<file path="config.mk">
export PLATFORM = ihp-sg13g2
export DESIGN_NAME = stopwatch_ctrl
export DESIGN_NICKNAME = d
export VERILOG_FILES = /design/src/rtl/stopwatch_ctrl.sv
export SDC_FILE = /design/constraint.sdc
export NUM_CORES = 1
export LEC_CHECK = 0
export BUFFER_PORTS_ARGS = -buffer_cell sg13g2_buf_2
export CAP_MARGIN = 10
export CORE_MARGIN = 30
export CORE_UTILIZATION = 55
export CTS_CLUSTER_DIAMETER = 40
export DETAILED_ROUTE_END_ITERATION = 16
export PLACE_DENSITY = 0.76
export SKIP_CTS_REPAIR_TIMING = 1
export SYNTH_ARGS = -nofsm -noshare
export SYNTH_HDL_FRONTEND = slang
export SYNTH_SLANG_ARGS = --single-unit
</file>
<file path="constraint.sdc">
create_clock -name clock -period 3.61 [get_ports clock]
set_input_delay 0.1805 -clock clock [delete_from_list [all_inputs] [get_ports clock]]
set_output_delay 0.1805 -clock clock [all_outputs]
set_load 0.02 [all_outputs]
</file>
<file path="src/rtl/stopwatch_ctrl.sv">
// Start/stop stopwatch controller: synchronized and debounced button, IDLE/RUN/PAUSE
// sequencing, a seconds prescaler with BCD digits, and a lap hold on the display.
module stopwatch_ctrl #(
  parameter int DEBOUNCE_CYCLES = 4,
  parameter int TICK_DIV        = 10
) (
  input  logic       clock,
  input  logic       reset,
  input  logic       button,
  input  logic       switch,
  output logic [1:0] state,
  output logic       second,
  output logic       minute,
  output logic [3:0] low_sec_dig,
  output logic [2:0] high_sec_dig,
  output logic       disp_hold
);
  // state | meaning
  // IDLE  | stopped, prescaler and digits cleared
  // RUN   | prescaler counting, digits advance on each tick
  // PAUSE | prescaler and digits frozen
  typedef enum logic [1:0] {
    IDLE  = 2'b00,
    RUN   = 2'b01,
    PAUSE = 2'b10
  } state_t;

  localparam logic [7:0]  DB_LAST   = 8'(DEBOUNCE_CYCLES - 1);
  localparam logic [15:0] PRESC_MAX = 16'(TICK_DIV - 1);

  logic        btn_s1, btn_s2, sw_s1, sw_s2;
  logic        btn_db, btn_db_d, press;
  logic [7:0]  db_cnt;
  state_t      state_q, state_d;
  logic [15:0] presc_q, presc_d;
  logic [3:0]  low_q, low_d, low_lat;
  logic [2:0]  high_q, high_d, high_lat;
  logic        tick, wrap, hold_d;

  always_ff @(posedge clock or negedge reset) begin
    if (!reset) begin
      btn_s1 <= 1'b0;
      btn_s2 <= 1'b0;
      sw_s1  <= 1'b0;
      sw_s2  <= 1'b0;
    end else begin
      btn_s1 <= button;
      btn_s2 <= btn_s1;
      sw_s1  <= switch;
      sw_s2  <= sw_s1;
    end
  end

  // db_cnt counts consecutive disagreeing cycles; any agreement restarts it.
  always_ff @(posedge clock or negedge reset) begin
    if (!reset) begin
      btn_db   <= 1'b0;
      btn_db_d <= 1'b0;
      db_cnt   <= 8'd0;
      press    <= 1'b0;
    end else begin
      btn_db_d <= btn_db;
      press    <= btn_db & ~btn_db_d;
      if (btn_s2 != btn_db) begin
        if (db_cnt == DB_LAST) begin
          btn_db <= btn_s2;
          db_cnt <= 8'd0;
        end else begin
          db_cnt <= db_cnt + 8'd1;
        end
      end else begin
        db_cnt <= 8'd0;
      end
    end
  end

  always_comb begin
    state_d = state_q;
    presc_d = presc_q;
    low_d   = low_q;
    high_d  = high_q;
    tick    = 1'b0;
    wrap    = 1'b0;
    if (state_q == RUN) begin
      if (presc_q == PRESC_MAX) begin
        tick    = 1'b1;
        presc_d = 16'd0;
        if (low_q == 4'd9) begin
          low_d = 4'd0;
          if (high_q == 3'd5) begin
            high_d = 3'd0;
            wrap   = 1'b1;
          end else begin
            high_d = high_q + 3'd1;
          end
        end else begin
          low_d = low_q + 4'd1;
        end
      end else begin
        presc_d = presc_q + 16'd1;
      end
    end
    // A press on a tick edge keeps the tick's increment computed above.
    if (press) begin
      case (state_q)
        IDLE:  state_d = RUN;
        RUN:   state_d = PAUSE;
        PAUSE: begin
          if (sw_s2) begin
            state_d = IDLE;
            presc_d = 16'd0;
            low_d   = 4'd0;
            high_d  = 3'd0;
          end else begin
            state_d = RUN;
          end
        end
        default: state_d = IDLE;
      endcase
    end
    hold_d = (state_d == RUN) && sw_s2;
  end

  always_ff @(posedge clock or negedge reset) begin
    if (!reset) begin
      state_q   <= IDLE;
      presc_q   <= 16'd0;
      low_q     <= 4'd0;
      high_q    <= 3'd0;
      second    <= 1'b0;
      minute    <= 1'b0;
      disp_hold <= 1'b0;
      low_lat   <= 4'd0;
      high_lat  <= 3'd0;
    end else begin
      state_q   <= state_d;
      presc_q   <= presc_d;
      low_q     <= low_d;
      high_q    <= high_d;
      second    <= tick;
      minute    <= wrap;
      disp_hold <= hold_d;
      // Capture the live value taken on the same edge the hold rises.
      if (hold_d && !disp_hold) begin
        low_lat  <= low_d;
        high_lat <= high_d;
      end
    end
  end

  assign state        = state_q;
  assign low_sec_dig  = disp_hold ? low_lat : low_q;
  assign high_sec_dig = disp_hold ? high_lat : high_q;

endmodule

</file>
# --- After elaboration in Yosys (flattened, before gate mapping) ---
# Cells that the tools add are included.
word_totals:
  out_inout_bits: 12
  n_memories: 0
  romBits: 0
  reg_bits: 50
  latchBits: 0
  ramBits: 0
classes:
  magnitude_cmp: 0
  n_reduce_logical: 5
  shifts: 0
  mul: 0
  muxes: 31
  eq_ne: 8
  bitwise_logic: 2
  n_addsub: 4
  n_div: 0
ops:
  columns: ["cell", "count"]
  rows:
  - ["2-to-1 mux 16 bit", 5]
  - ["2-to-1 mux 4 bit", 7]
  - ["2-to-1 mux 3 bit", 8]
  - ["adder 16 x 1 -> 16 bit (second input constant)", 1]
  - ["== test 16 x 4 -> 1 bit (second input constant)", 1]
  - ["2-to-1 mux 8 bit", 2]
  - ["adder 8 x 1 -> 8 bit (second input constant)", 1]
  - ["== test 8 x 2 -> 1 bit (second input constant)", 1]
  - ["2-to-1 mux 1 bit", 7]
  - ["one-hot mux 2 bit (3 select lines)", 1]
  - ["adder 4 x 1 -> 4 bit (second input constant)", 1]
  - ["== test 2 x 1 -> 1 bit (second input constant)", 2]
  - ["== test 4 bit (second input constant)", 1]
  - ["adder 3 x 1 -> 3 bit (second input constant)", 1]
  - ["== test 3 bit (second input constant)", 1]
  - ["== test 2 bit (second input constant)", 1]
  - ["logical AND 1 bit", 2]
  - ["logical NOT 2 bit", 1]
  - ["2-to-1 mux 2 bit", 1]
  - ["AND reduction 2 bit", 1]
  - ["bitwise AND 1 bit", 1]
  - ["logical NOT 1 bit", 1]
  - ["!= test 1 bit", 1]
  - ["inverter 1 bit", 1]

# --- Depth between registers and ports, before layout ---
# Gate-level depths: netlist (run 1).
depth:
  ltp_word: 8
  depth_mapped: 6

# --- Least setup slack after synthesis (run 1) ---
# No wires, ideal clock.
synth_path:
  path_type: "flip-flop to flip-flop"
  start: "register state_q[0] (netlist: state[0])"
  end: "register high_lat[1]"
  arrival_time_ps: 1106
  stages_incl_launch_ff: 6
  n_path_buf: 0
  required_time_ps: 3488
  period_less_slack_ps: 1228
  setup_time_ps: 122
  path_slack_ps: 2382
  cell_sequence: "dfrbpq_1 > nand3b_1 > nor3_2 > nand4_1 > mux2_1 > mux2_1"
synth_between:
  elab_chain_cells: 6
synth_rtl:
  columns: ["element", "line_no", "rtl"]
  rows:
  - ["start, declared", "34", "state_t state_q, state_d;"]
  - ["start signal, assigned", "136", "state_q <= state_d;"]
  - ["== test 2 bit, or another cell as far along", "105", "case (state_q)"]
  - ["one-hot mux 2 bit (3 select lines)", "105", null]
  - ["2-to-1 mux 2 bit", "104", "if (press) begin"]
  - ["== test 2 x 1 -> 1 bit", "121", "hold_d = (state_d == RUN) && sw_s2;"]
  - ["logical AND 1 bit", "121", null]
  - ["logical AND 1 bit", "144", "if (hold_d && !disp_hold) begin"]
  - ["end signal, assigned", "146", "high_lat <= high_d;"]
  - ["end, declared", "37", "logic [2:0] high_q, high_d, high_lat;"]
# Several ways; a longest one is shown, not always the timed one.
# A chain may end at the register's enable or synchronous reset.

# --- Worst setup path in the final report (run 1) ---
layout_path:
  start: "register state_q[1] (netlist: state[1])"
  end: "register high_q[2]"
layout_between:
  elab_chain_cells: 5
layout_rtl:
  columns: ["element", "line_no", "rtl"]
  rows:
  - ["== test 2 x 1 -> 1 bit", "84", "if (state_q == RUN) begin"]
  - ["2-to-1 mux 3 bit", "84", null]
  - ["2-to-1 mux 3 bit", "109", "if (sw_s2) begin"]
  - ["2-to-1 mux 3 bit", "105", null]
  - ["2-to-1 mux 3 bit (*)", "104", null]
  - ["net high_d[2]", "37", null]
  - ["end signal, assigned", "139", "high_q <= high_d;"]
  - ["end, declared", "37", null]
# Mark *: on every way through the listed nets, which the timed path passes. The rest lies on a longest branch.

==> results of run 1 <==
Yosys cell counts, types with 2 or more instances:
cell / n
inv_1: 6
mux2_1: 12
and2_1: 4
nor2_1: 39
buf_1: 4
o21ai_1: 4
xnor2_1: 13
nand4_1: 6
dfrbpq_1: 50
nand2_1: 12
nor3_1: 7
nor4_1: 4
nand3_1: 11
and3_1: 2
a21oi_1: 6
nor2b_1: 10
xor2_1: 12
nand2b_1: 9
metal layers:
| metal | global-route usage [%] | vias to the layer above |
|---|---|---|
| Metal1 | - | 841 |
| Metal2 | 10.1 | 690 |
| Metal3 | 5.60 | 12 |
| Metal4 | 0 | 0 |
| Metal5 | 0 | - |
power by group through the flow:
stage / clock network [mW] / logic [mW] / registers [mW]
after detailed placement: 0 / 0.241 / 0.958
after global routing: 0.244 / 0.268 / 0.955
after CTS: 0.225 / 0.241 / 0.948
after global placement: 0 / 0.235 / 0.956
after floorplan: 0 / 0.169 / 0.952
final: 0.216 / 0.236 / 0.947
worst paths after layout:
check                               from   endpoint  cells past startpoint
worst max-delay path            state[1]  high_q[2]                      5
worst min-delay path              button     btn_s1                      1
worst max register to register  state[1]  high_q[2]                      5
worst min register to register     sw_s1      sw_s2                      0
max in group asynchronous          reset     minute                      4
min in group asynchronous          reset  db_cnt[1]                      2
stage by stage:
stage          hold slack, ns  utilization [%]
2_1_floorplan           0.184                -
3_5_place_dp            0.184             60.6
5_1_grt               0.00217             62.9
4_1_cts                0.0199             62.9
6_report               0.0311             62.9
3_3_place_gp            0.186             60.6
critical path, stage by stage, from the launching register on:
cell      delay, ns
dfrbpq_1       0.23
nand3b_1       0.23
nor3_2         0.22
nand4_1        0.22
mux2_1         0.19
nor2b_1        0.09
logic make-up (layout without fill, tap and decap cells):
logic type | count (synthesis) | count (layout) | synth area share (%)
compound gates | 11 | 11 | 2.53
xor+xnor | 25 | 25 | 8.72
simple gates | 110 | 110 | 23.2
flops | 50 | 50 | 58.8
mux | 12 | 12 | 5.23
buf+inv | 10 | 48 | 1.48
cell type report:
type / instances / area, µm²
inverters: 6 / 32.7
repair buffers: 27 / 223
clock buffers: 9 / 131
flip-flops and latches: 50 / 2450
multi-input cells: 158 / 1650
clock inverters: 6 / 32.7
fillers: 352 / 2670
sequential cells by signal (all words and copies together), names as in the netlist, 2 cells and up:
name,flops
low_q,4
db_cnt,8
state,2
high_q,3
low_lat,4
presc_q,16
high_lat,3
==> results.md, run 1 <==
- The clock passes through at most 2 buffers.
- The via density per instance is around 6.
- The final setup skew is a little under 0.003 ns.
- The internal power component is roughly 1.1 mW.
- The part of the Yosys area used for sequential elements is 58.8%.
- The library cells used most frequently in the layout, excluding fill and tap cells, are dfrbpq_1 (50), nor2_1 (39), buf_2 (15).
- In the detailed route, the total length drawn on Metal3 is around 2500 µm.
- Detailed routing placed a total of approximately 76 µm of wire on Metal4.
- Summed over its instances, the top area cell type makes up between 50% and 60% of the synthesized netlist area.
- The library cell used most frequently in the layout, excluding fill and tap cells, is dfrbpq_1.
- The area of the die is between 20000 and 25000 µm².
- The number of nets handed over by synthesis was about 220.
- For this run, the number of Yosys warnings is 1.
- The synthesized area per cell is approximately 19 µm².
- The startpoint kind of the worst setup timing path is a register.
- After detailed routing, the number of remaining DRC violations is 0.
- The portion of total power attributed to the clock network is roughly 15%.
- The number of rows in the core area is 22.
- After routing the design area is roughly 4500 µm².
- The first-pass iteration count of the detailed router is 4.
- The post-layout worst setup margin is roughly 2.3 ns.
- Summing every instance area after synthesis gives 4160 µm².
- The detailed router finished its first iteration with 43 violations.
- The number of max-fanout violations in the final report is 0.
- The count of mapped cells out of synthesis is roughly 220.
- Power spread over the standard cell area amounts to about 310 nW/µm².
- Ranked by total cell area, the synthesized netlist is headed by dfrbpq_1 (59%), nor2_1 (6.8%), mux2_1 (5.2%).
- The overall routing resource usage is about 3.8%.
- The worst-case setup slack after placement is approximately 2.3 ns.
- The number of pins exceeding their max-slew limit in the final report is 0.
- The area of the core is between 7000 and 8000 µm².
- Once detail routing completed, the nets flagged for antenna violations numbered 0.
- The number of port buffers is 15.
- The largest driver fanout on the critical path is 8.
- The setup path with the least slack is of type register to register.
- The final setup violation count is 0.
- For this block, the routed nets add up to 5720 µm of wire.
- Per report_power, the sequential group accounts for roughly 68% of the total.
- The slew of the pin with the lowest slew margin is roughly 0.38 ns.
- The starting utilization of the core area is around 58%.
- The worst path uses a little over a third of the clock period.
- The layout net count is between 200 and 300.
- The cell chosen for the clock root is buf_4.
- Of the cells placed in the final design, the portion with a size suffix greater than 1 is around 10%.
- The element type at the critical path end is a register.
- The via count of the first global-routing pass is 1559.
- The number of clock buffers added by TritonCTS is 9.
- The synthesized design contains 50 register bits.
- Setup repair after global routing left no endpoint under its margin.
- The synthesized netlist contains 25 unique library cells.
- Dividing the detail-routed wire length by the instance count gives about 22 µm.
- Clock latency on the worst-skew pair, taken at its later pin, is between 0.2 and 0.25 ns.
- For this block, wires on Metal2 add up to between 3000 and 4000 µm.
- The uppermost signal routing layer after detailed routing is Metal4.
- The placed instances occupy a cell area of ~4400 µm².
- Summing internal, switching and leakage power gives approximately 1.4 mW.
- Once detailed placement completed, the half-perimeter wirelength came to 4240 µm.
- For this design the static power due to leakage is 188 nW.
- The number of placed instances, taps included is between 200 and 250.
- The weighted congestion reported at the end of routability-driven placement is about 0.48.
- The number of hold-slack violations in the final timing report was 0.
- The max-capacitance violation count is 0.
- The synthesized design spends more area on one cell type than any other, namely dfrbpq_1.
- Setup slack on the worst reg-to-reg path comes out at 2.32 ns.
- The arrival time at the worst endpoint is 1.40 ns.
- In this run the power spent charging and discharging nets is roughly 300 µW.
- The fraction of power consumed by combinational cells is between 10% and 20%.
- Counting every sink on the clock net gives 50.
- Across all layers, the routed design uses between 1500 and 2000 vias.
- The I/O pin count is 16.
- The pin count of the biggest net entering global routing is 9.
- The run finished with clean final reports.
- The post-route non-filler standard cell count is 256.
- The highest clock rate is 772 MHz.
- Summed over all failing endpoints, the final setup total negative slack is 0 ns.
- The initial antenna violation count came to 0.
- Tap insertion was completed with 0 tapcells.
- The required arrival time at the worst endpoint is roughly 3.7 ns.
- The routed design could run at a clock period as short as approximately 1.3 ns.
- The worst hold path belongs to the class input port to register.
- The number of levels in the clock H-tree is 3.
- Clock-pin slew was measured on the worst setup and hold paths at approximately 0.050 ns.
- The growth of design area from synthesis to finish is 8.59%.
- From bottom edge to top edge, the die measures approximately 150 µm.
- The repair_antennas step left the layout with diodes totalling 0.
- The largest vdd supply drop is 2.72 mV.
- The headroom to the max-slew limit is a little under nine tenths.
- Summed over all layers, the global routing overflow is 0.
- Net switching is between 20% and 30% of the power.
- The global-route wire length before repair is slightly above 9000 µm.
- TritonCTS built the clock tree.
- The dominant register cell in the synthesized netlist is dfrbpq_1.
- The floorplan step set the die width to ~150 µm.
No activity file was read; power rests on OpenSTA's default activity.
==> run 2: changes to the inputs <==
CORE_UTILIZATION = 53   (was 55)
PLACE_DENSITY = 0.77   (was 0.76)
clock period = 1.1 ns   (was 3.61 ns; I/O delays follow)
==> run 2 against run 1 <==
Effect of this change: the flow now finishes with violations (setup timing); combinational power grew to 4.7 times the previous value; first-iteration DRC count grew 86%; count of clock-buffer cells in the layout did not move.
==> results.md, run 2 (synthesis gave the netlist of run 1 again) <==
- The flow ran to the end, but the final reports show violations.
- The final reports fail on setup timing.
- Wires add up to between 6000 and 7000 µm.
- The area of the core is approximately 7700 µm².
- The highest clock rate is 820 MHz.
- Summing internal, switching and leakage power gives around 4.9 mW.
- The CTS tree is built.
- The worst-case setup slack after placement is -0.137 ns.
- The worst register-to-register path ends at low_lat[3].
- Dividing the detail-routed via count by the number of cells gives roughly 5.6.
- After routing the design area is 5130 µm².
- The static leakage is ~190 nW.
- The flip-flop count of the largest register after layout is 16.
- The estimated wirelength of the detail-placed design is 4780 µm.
- The clock period minus worst slack is around 1.2 ns.
- The portion of total power attributed to the clock network is around 14%.
- In this run the critical register-to-register path is launched from presc_q[0].
- The largest registers in the layout are presc_q: 16 flops, db_cnt: 8 flops.
- The tree is rooted in a buf_4.
- The residual antenna-violating net count after detailed routing is 0.
- The Metal3 wirelength from detailed routing is roughly 2700 µm.
- presc_q holds more flip-flops than any other register.
- The number of well-tap cells placed is 0.
- The class of the most critical setup path is register to register.
- The number of max-fanout violations in the final report is 0.
- Across the run, the number of max-cap violations was 0.
- After detailed routing, the number of remaining DRC violations is 0.
- Pin placement for this block handled 16 I/O pins.
- The average wire per cell in the routed design is around 22 µm.
- The top cell types in the final layout, fill and taps aside, are dfrbpq_1 (46), buf_1 (46), nor2_1 (35).
- The number of rows in the core area is 23.
- The post-layout utilization of the core is between 60% and 70%.
- Global routing consumed, over all layers together, under 10% of the routing resources.
- Summed over all failing endpoints, the final setup total negative slack is -0.831 ns.
- The die covers between 20000 and 25000 µm².
- The internal power component is 3.81 mW.
- Entering global routing, the biggest net connects 9 pins.
- The share of power burned in registers is 62.7%.
- The first global-routing pass estimated 10000 µm of wire.
- The switching power summed over all nets is about 1.1 mW.
- The arrival time at the worst endpoint is around 1.3 ns.
- Counting the buffers created by CTS gives 9.
- The path class of the tightest hold or removal check is input port to async pin.
- The via count of the first global-routing pass is roughly 1700.
- The slew of the pin with the lowest slew margin is 0.320 ns.
- The first-pass iteration count of the detailed router is 4.
- The height of the die is between 100 and 150 µm.
- The number of pins exceeding their max-slew limit in the final report is 0.
- The fraction of layout instances using a drive strength above 1 is a little over a fifth.
- The worst setup path is launched from a register.
- In this run, placement finished with an instance count of between 200 and 300.
- The count of cells in the finished layout, fillers not included, comes to between 300 and 400.
- The initial utilization of the core area, before any placement, comes to between 50% and 60%.
- The cell area reported after detailed placement is about 4700 µm².
- The width of the die is around 150 µm.
- The number of levels in the clock H-tree is 3.
- The required arrival time at the worst endpoint is 1.21 ns.
- Headroom to the max-slew limit came out at around 87%.
- The switching share of power is between 20% and 30%.
- Port buffering added 15 buffers.
- The final critical path takes up 111% of the cycle.
- Of the total power, combinational logic draws around 23%.
- The largest vdd supply drop is about 8.4 mV.
- The final setup violation count is 18.
- The number of cells on the worst reg-to-reg path is 6.
- The initial antenna violation count is 0.
- Dividing total power by cell area gives a power density of roughly 960 nW/µm².
- The weighted congestion reported at the end of routability-driven placement is 0.465.
- STA classifies the critical path endpoint as a register.
- Setup repair after global routing could not meet its margin everywhere.
- The reg2reg setup slack is -0.12 ns.
- The post-route worst hold slack is 0.0550 ns.
- The detailed router put a total of around 3900 µm of wire on Metal2.
- Of all nets on the critical path, the largest fanout is 4.
- On the final layout, the worst clock skew is roughly 0.0037 ns.
- 0 antenna diodes ended up in the layout.
- Clock tree synthesis found a total of 50 sinks.
- After clock tree synthesis, the clock-pin slew on the worst setup and hold paths is roughly 0.050 ns.
- Relative to the synthesized area, the layout overhead comes to 23.1%.
- Detailed routing placed a total of 133 µm of wire on Metal4.
- For this run the aggregate overflow at the end of global routing stands at 0.
- The number of DRC markers after the initial detailed-route iteration is 80.
- The worst-case clock buffer depth is 2.
- Once routing completed, OpenROAD measured the worst setup slack at -0.120 ns.
- The clock latency at the later pin of the worst-skew pair is about 0.23 ns.
- The number of hold-slack violations in the final timing report came to 0.
- The layout net count is 310.
- The routed layout has approximately 1700 vias.
==> run 2: worst max-delay path, cell delays in order, from the launching register on <==
cell      delay [ns]
dfrbpq_2        0.20
nand3b_1        0.16
nor3_2          0.11
buf_2           0.12
nand4_1         0.13
a221oi_1        0.26
a21oi_1         0.11
==> run 2: power by group through the flow <==
stage,Sequential [mW],Clock [mW],Combinational [mW]
floorplan,3.13,0,0.554
global placement,3.09,0,0.941
detailed placement,3.10,0,0.978
CTS,3.07,0.727,0.986
global route,3.09,0.783,1.23
finish,3.08,0.709,1.12
==> run 2: worst max path at each step <==
stage                       end  depth (start not counted)        start
floorplan           high_lat[1]                          5     state[1]
global placement    high_lat[2]                          6   presc_q[5]
detailed placement   low_lat[3]                          6  presc_q[10]
CTS                  low_lat[3]                          6  presc_q[10]
global route         low_lat[3]                          6     state[1]
finish               low_lat[3]                          6   presc_q[0]
==> run 2: final cells by class <==
| cell class | count | area (µm²) |
|---|---|---|
| timing repair buffer | 81 | 720 |
| clock buffer | 9 | 131 |
| inverter | 6 | 32.7 |
| sequential | 50 | 2460 |
| clock inverter | 6 | 32.7 |
| fill | 374 | 2550 |
| multi-input combinational | 158 | 1750 |
==> run 2: routing by layer <==
layer | vias to the layer above | share of wire (%) | global-route usage, %
Metal5 | - | 0 | 0
Metal4 | 0 | 2.0 | 0
Metal3 | 21 | 40 | 6.32
Metal2 | 755 | 58 | 10.0
Metal1 | 957 | - | -
==> run 3: changes to the inputs <==
ABC_AREA = 1   (was default)
CORE_MARGIN = default   (was 30)
==> run 3 against run 2 <==
Effect of this change: the flow still finishes with violations (setup timing); clock power about the same; via count increased by 6.4%; global-route usage grew 2.1 points; fmax shrank 9.7%; flip-flop and latch count unchanged; synthesized cell count rose by 9.6%; count of clock-buffer cells in the layout increased by 1; die area shrank 32%; sequential share of layout area shrank 0.082 points.
==> results.md, run 3 <==
- The fraction of layout instances using a drive strength above 1 is 27.6%.
- Among all cell types in the netlist, the one instantiated most often is dfrbpq_1.
- The clock drives 50 sinks.
- The number of pins exceeding their max-slew limit in the final report came to 0.
- The highest clock rate is around 740 MHz.
- The largest driver fanout on the critical path is 3.
- The element type at the critical path end is a register.
- For this run, the post-layout net count is 340.
- After detailed routing, the number of remaining DRC violations is 0.
- The overall routing resource usage is under 10%.
- The pin count of the biggest net entering global routing is 9.
- In this run the standard cell core region covers 7190 µm².
- The final critical path takes up 123% of the cycle.
- Dividing the detail-routed wire length by the instance count gives roughly 18 µm.
- The post-route non-filler standard cell count is 341.
- Yosys attributes the largest share of cell area to dfrbpq_1 (61%), nor2_1 (7.2%), nor3_1 (6.1%).
- The wire length reported by the detailed router is roughly 6200 µm.
- The cell area after technology mapping is roughly 4000 µm².
- The number of nets produced by synthesis is between 200 and 250.
- The starting utilization of the core area is between 50 and 60%.
- The wire-length estimate of the detail-placed layout is 4570 µm.
- The total power after layout is 4.79 mW.
- Setup repair after global routing could not meet its margin everywhere.
- From bottom edge to top edge, the die measures 122 µm.
- The initial antenna violation count is 0.
- The total congestion overflow after global routing is 0.
- The flip-flop count of the largest register after layout is 16.
- The largest registers in the layout are presc_q: 16 flops, db_cnt: 8 flops.
- The first global-routing pass estimated slightly below 10000 µm of wire.
- The part of the Yosys area used for sequential elements is about three fifths.
- Setup violations remaining at the end of the flow were counted as 18.
- Ranked by instance count, the synthesized netlist is headed by dfrbpq_1 (50), nor2_1 (40), inv_1 (37).
- The origin of the worst setup path is state[1].
- For this run, the leading register cell type out of synthesis is dfrbpq_1.
- Synthesis produced a netlist whose cell count is ~240.
- The headroom to the max-slew limit is 88.1%.
- The arrival time at the worst endpoint is 1.47 ns.
- From synthesis to final layout, the design area changed by 27.8%.
- The slew of the pin with the lowest slew margin is 0.297 ns.
- The tool flagged a number of max-cap violations equal to 0.
- The endpoint identified for the worst register-to-register timing path is presc_q[15].
- The required arrival time at the worst endpoint is 1.22 ns.
- In this run, placement finished with an instance count of ~310.
- The worst-case clock buffer depth is 2.
- The post-layout worst setup margin is -0.252 ns.
- TritonCTS created 9 clock buffers.
- In the layout the commonest cells are buf_1 (54), dfrbpq_1 (44), inv_1 (39).
- The worst-case IR drop observed on VDD is between 7 and 8 mV.
- The number of hold-slack violations in the final timing report is 0.
- The final setup skew is just over 0.007 ns.
- The class of the most critical setup path is register to register.
- During placement, the flow inserted port buffers numbering 15.
- For this run, the number of Yosys warnings is 1.
- The worst setup path is launched from a register.
- The fraction of post-synthesis cell area in the top cell type by area is 60.9%.
- The worst register-to-register path begins at state[1].
- The total via count in the routed design is 1844.
- The post-route worst hold slack is about 0.062 ns.
- The worst-case setup slack after placement is -0.233 ns.
- In this run the power density over the cells is 932 nW/µm².
- The run finished, with violations left.
- Clock-pin slew was measured on the worst setup and hold paths at roughly 0.050 ns.
- The register with the most flip-flops in the final layout is presc_q.
- The cell chosen for the clock root is buf_4.
- The floorplan step set the die width to between 100 and 150 µm.
- The area of the die is between 10000 and 15000 µm².
- The flow inserted 0 tap cells.
- The leading cell type in the layout, fill and taps excluded is buf_1.
- The via count of the first global-routing pass is approximately 1900.
- On the critical path the largest part of the delay comes from simple AND/OR/NAND/NOR gates.
- The floorplan has 22 rows.
- The critical-path cell with the highest stage delay is dfrbpq_2.
- dfrbpq_1 takes more of the synthesized area than any other cell.
- The clock latency at the later pin of the worst-skew pair is 0.24 ns.
- In the routed layout, each cell is associated on average with a via count of ~5.4.
- The number of max-fanout violations in the final report is 0.
- The checks that failed: setup timing.
- Setup slack on the worst reg-to-reg path comes out at -0.25 ns.
- The clock period minus worst slack is ~1.4 ns.
- The worst min-delay path category is input port to async pin.
- The depth of the worst register-to-register path is 11.
- In this run the remaining antenna-violating nets after routing total 0.
- The number of levels in the clock H-tree is 3.
- Measured on the finished design, the core utilization comes to 71.6%.
- The number of buffers and inverters on the critical path is 2.
- The number of antenna diodes in the final layout is 0.
- For this run, the slowest stage of the critical path takes ~0.2 ns.
- The synthesized design contains 50 register bits.
- The weighted congestion reported at the end of routability-driven placement is about 0.46.
- TritonCTS built the clock tree.
- Traced cell by cell, the critical path runs through inv_4 > nand2_2 > nor2_2 > nand4_1 > nor3_2 > nand4_1 > buf_2 > nor3_2 > nand3_1 > nand2b_2 > nor2b_2.
- The static leakage is about 160 nW.
- The I/O pin count is 16.
- The number of different library cells in the post-synthesis netlist is 23.
- The synthesized area per cell is between 15 and 20 µm².
- The number of DRC markers after the initial detailed-route iteration is slightly below 90.
- The first-pass iteration count of the detailed router is 4.
## run 3: changes by cell type after synthesis, sizes merged, moves of 6 or more
cell / delta
inv: +32
nor3: +21
nand2: +16
xnor2: -12
xor2: -12
o21ai: +9
nand2b: -8
nand3: -7
mux2: -6
## run 3: report_power, final
| part | internal (mW) | switching, mW |
|---|---|---|
| sequential | 2.91 | 0.141 |
| combinational | 0.513 | 0.515 |
| clock | 0.328 | 0.384 |
| total | 3.75 | 1.04 |
## run 3: cell families (layout without fill, tap and decap cells)
kind of cell	Yosys count	in the layout	synth area share, %
AO/OA/AOI/OAI	18	18	4.06
AND/OR/NAND/NOR	123	123	26.2
multiplexers	6	6	2.71
XOR/XNOR	1	1	0.361
flip-flops	50	50	60.9
buffers and inverters	41	143	5.82
## run 3: worst max path at each step
stage / end / slack, ns / cells after the start
3_3_place_gp: presc_q[15] / -0.11 / 10
5_1_grt: presc_q[15] / -0.39 / 11
6_report: presc_q[15] / -0.25 / 11
4_1_cts: presc_q[14] / -0.25 / 9
2_1_floorplan: presc_q[15] / -0.26 / 9
3_5_place_dp: presc_q[14] / -0.23 / 9
## run 3: metrics by stage
step | setup TNS (ns) | area (µm²)
3_5_place_dp | -1.81 | 4660
3_3_place_gp | -0.962 | 4660
4_1_cts | -2.05 | 4830
5_1_grt | -4.33 | 5140
2_1_floorplan | -0.996 | 4060
6_report | -1.90 | 5140
## run 3: area by class of cell
class	count	area, µm²
clock buffers	10	138
clock inverters	6	32.7
fillers	329	2040
inverters	38	220
multi-input cells	148	1490
flip-flops and latches	50	2460
repair buffers	89	798
## run 3: routing by layer
layer   routed length (µm)  GRT usage, %
Metal2                3530          16.2
Metal3                2510          8.92
Metal4                 172             0
Metal5                   0             0
## run 3: worst register-to-register path, delay by kind of cell (launching register included)
family                 cells  stage delay [ns]
buffers and inverters      2             0.15
DFF                        1             0.20
and+or+nand+nor            9             0.91
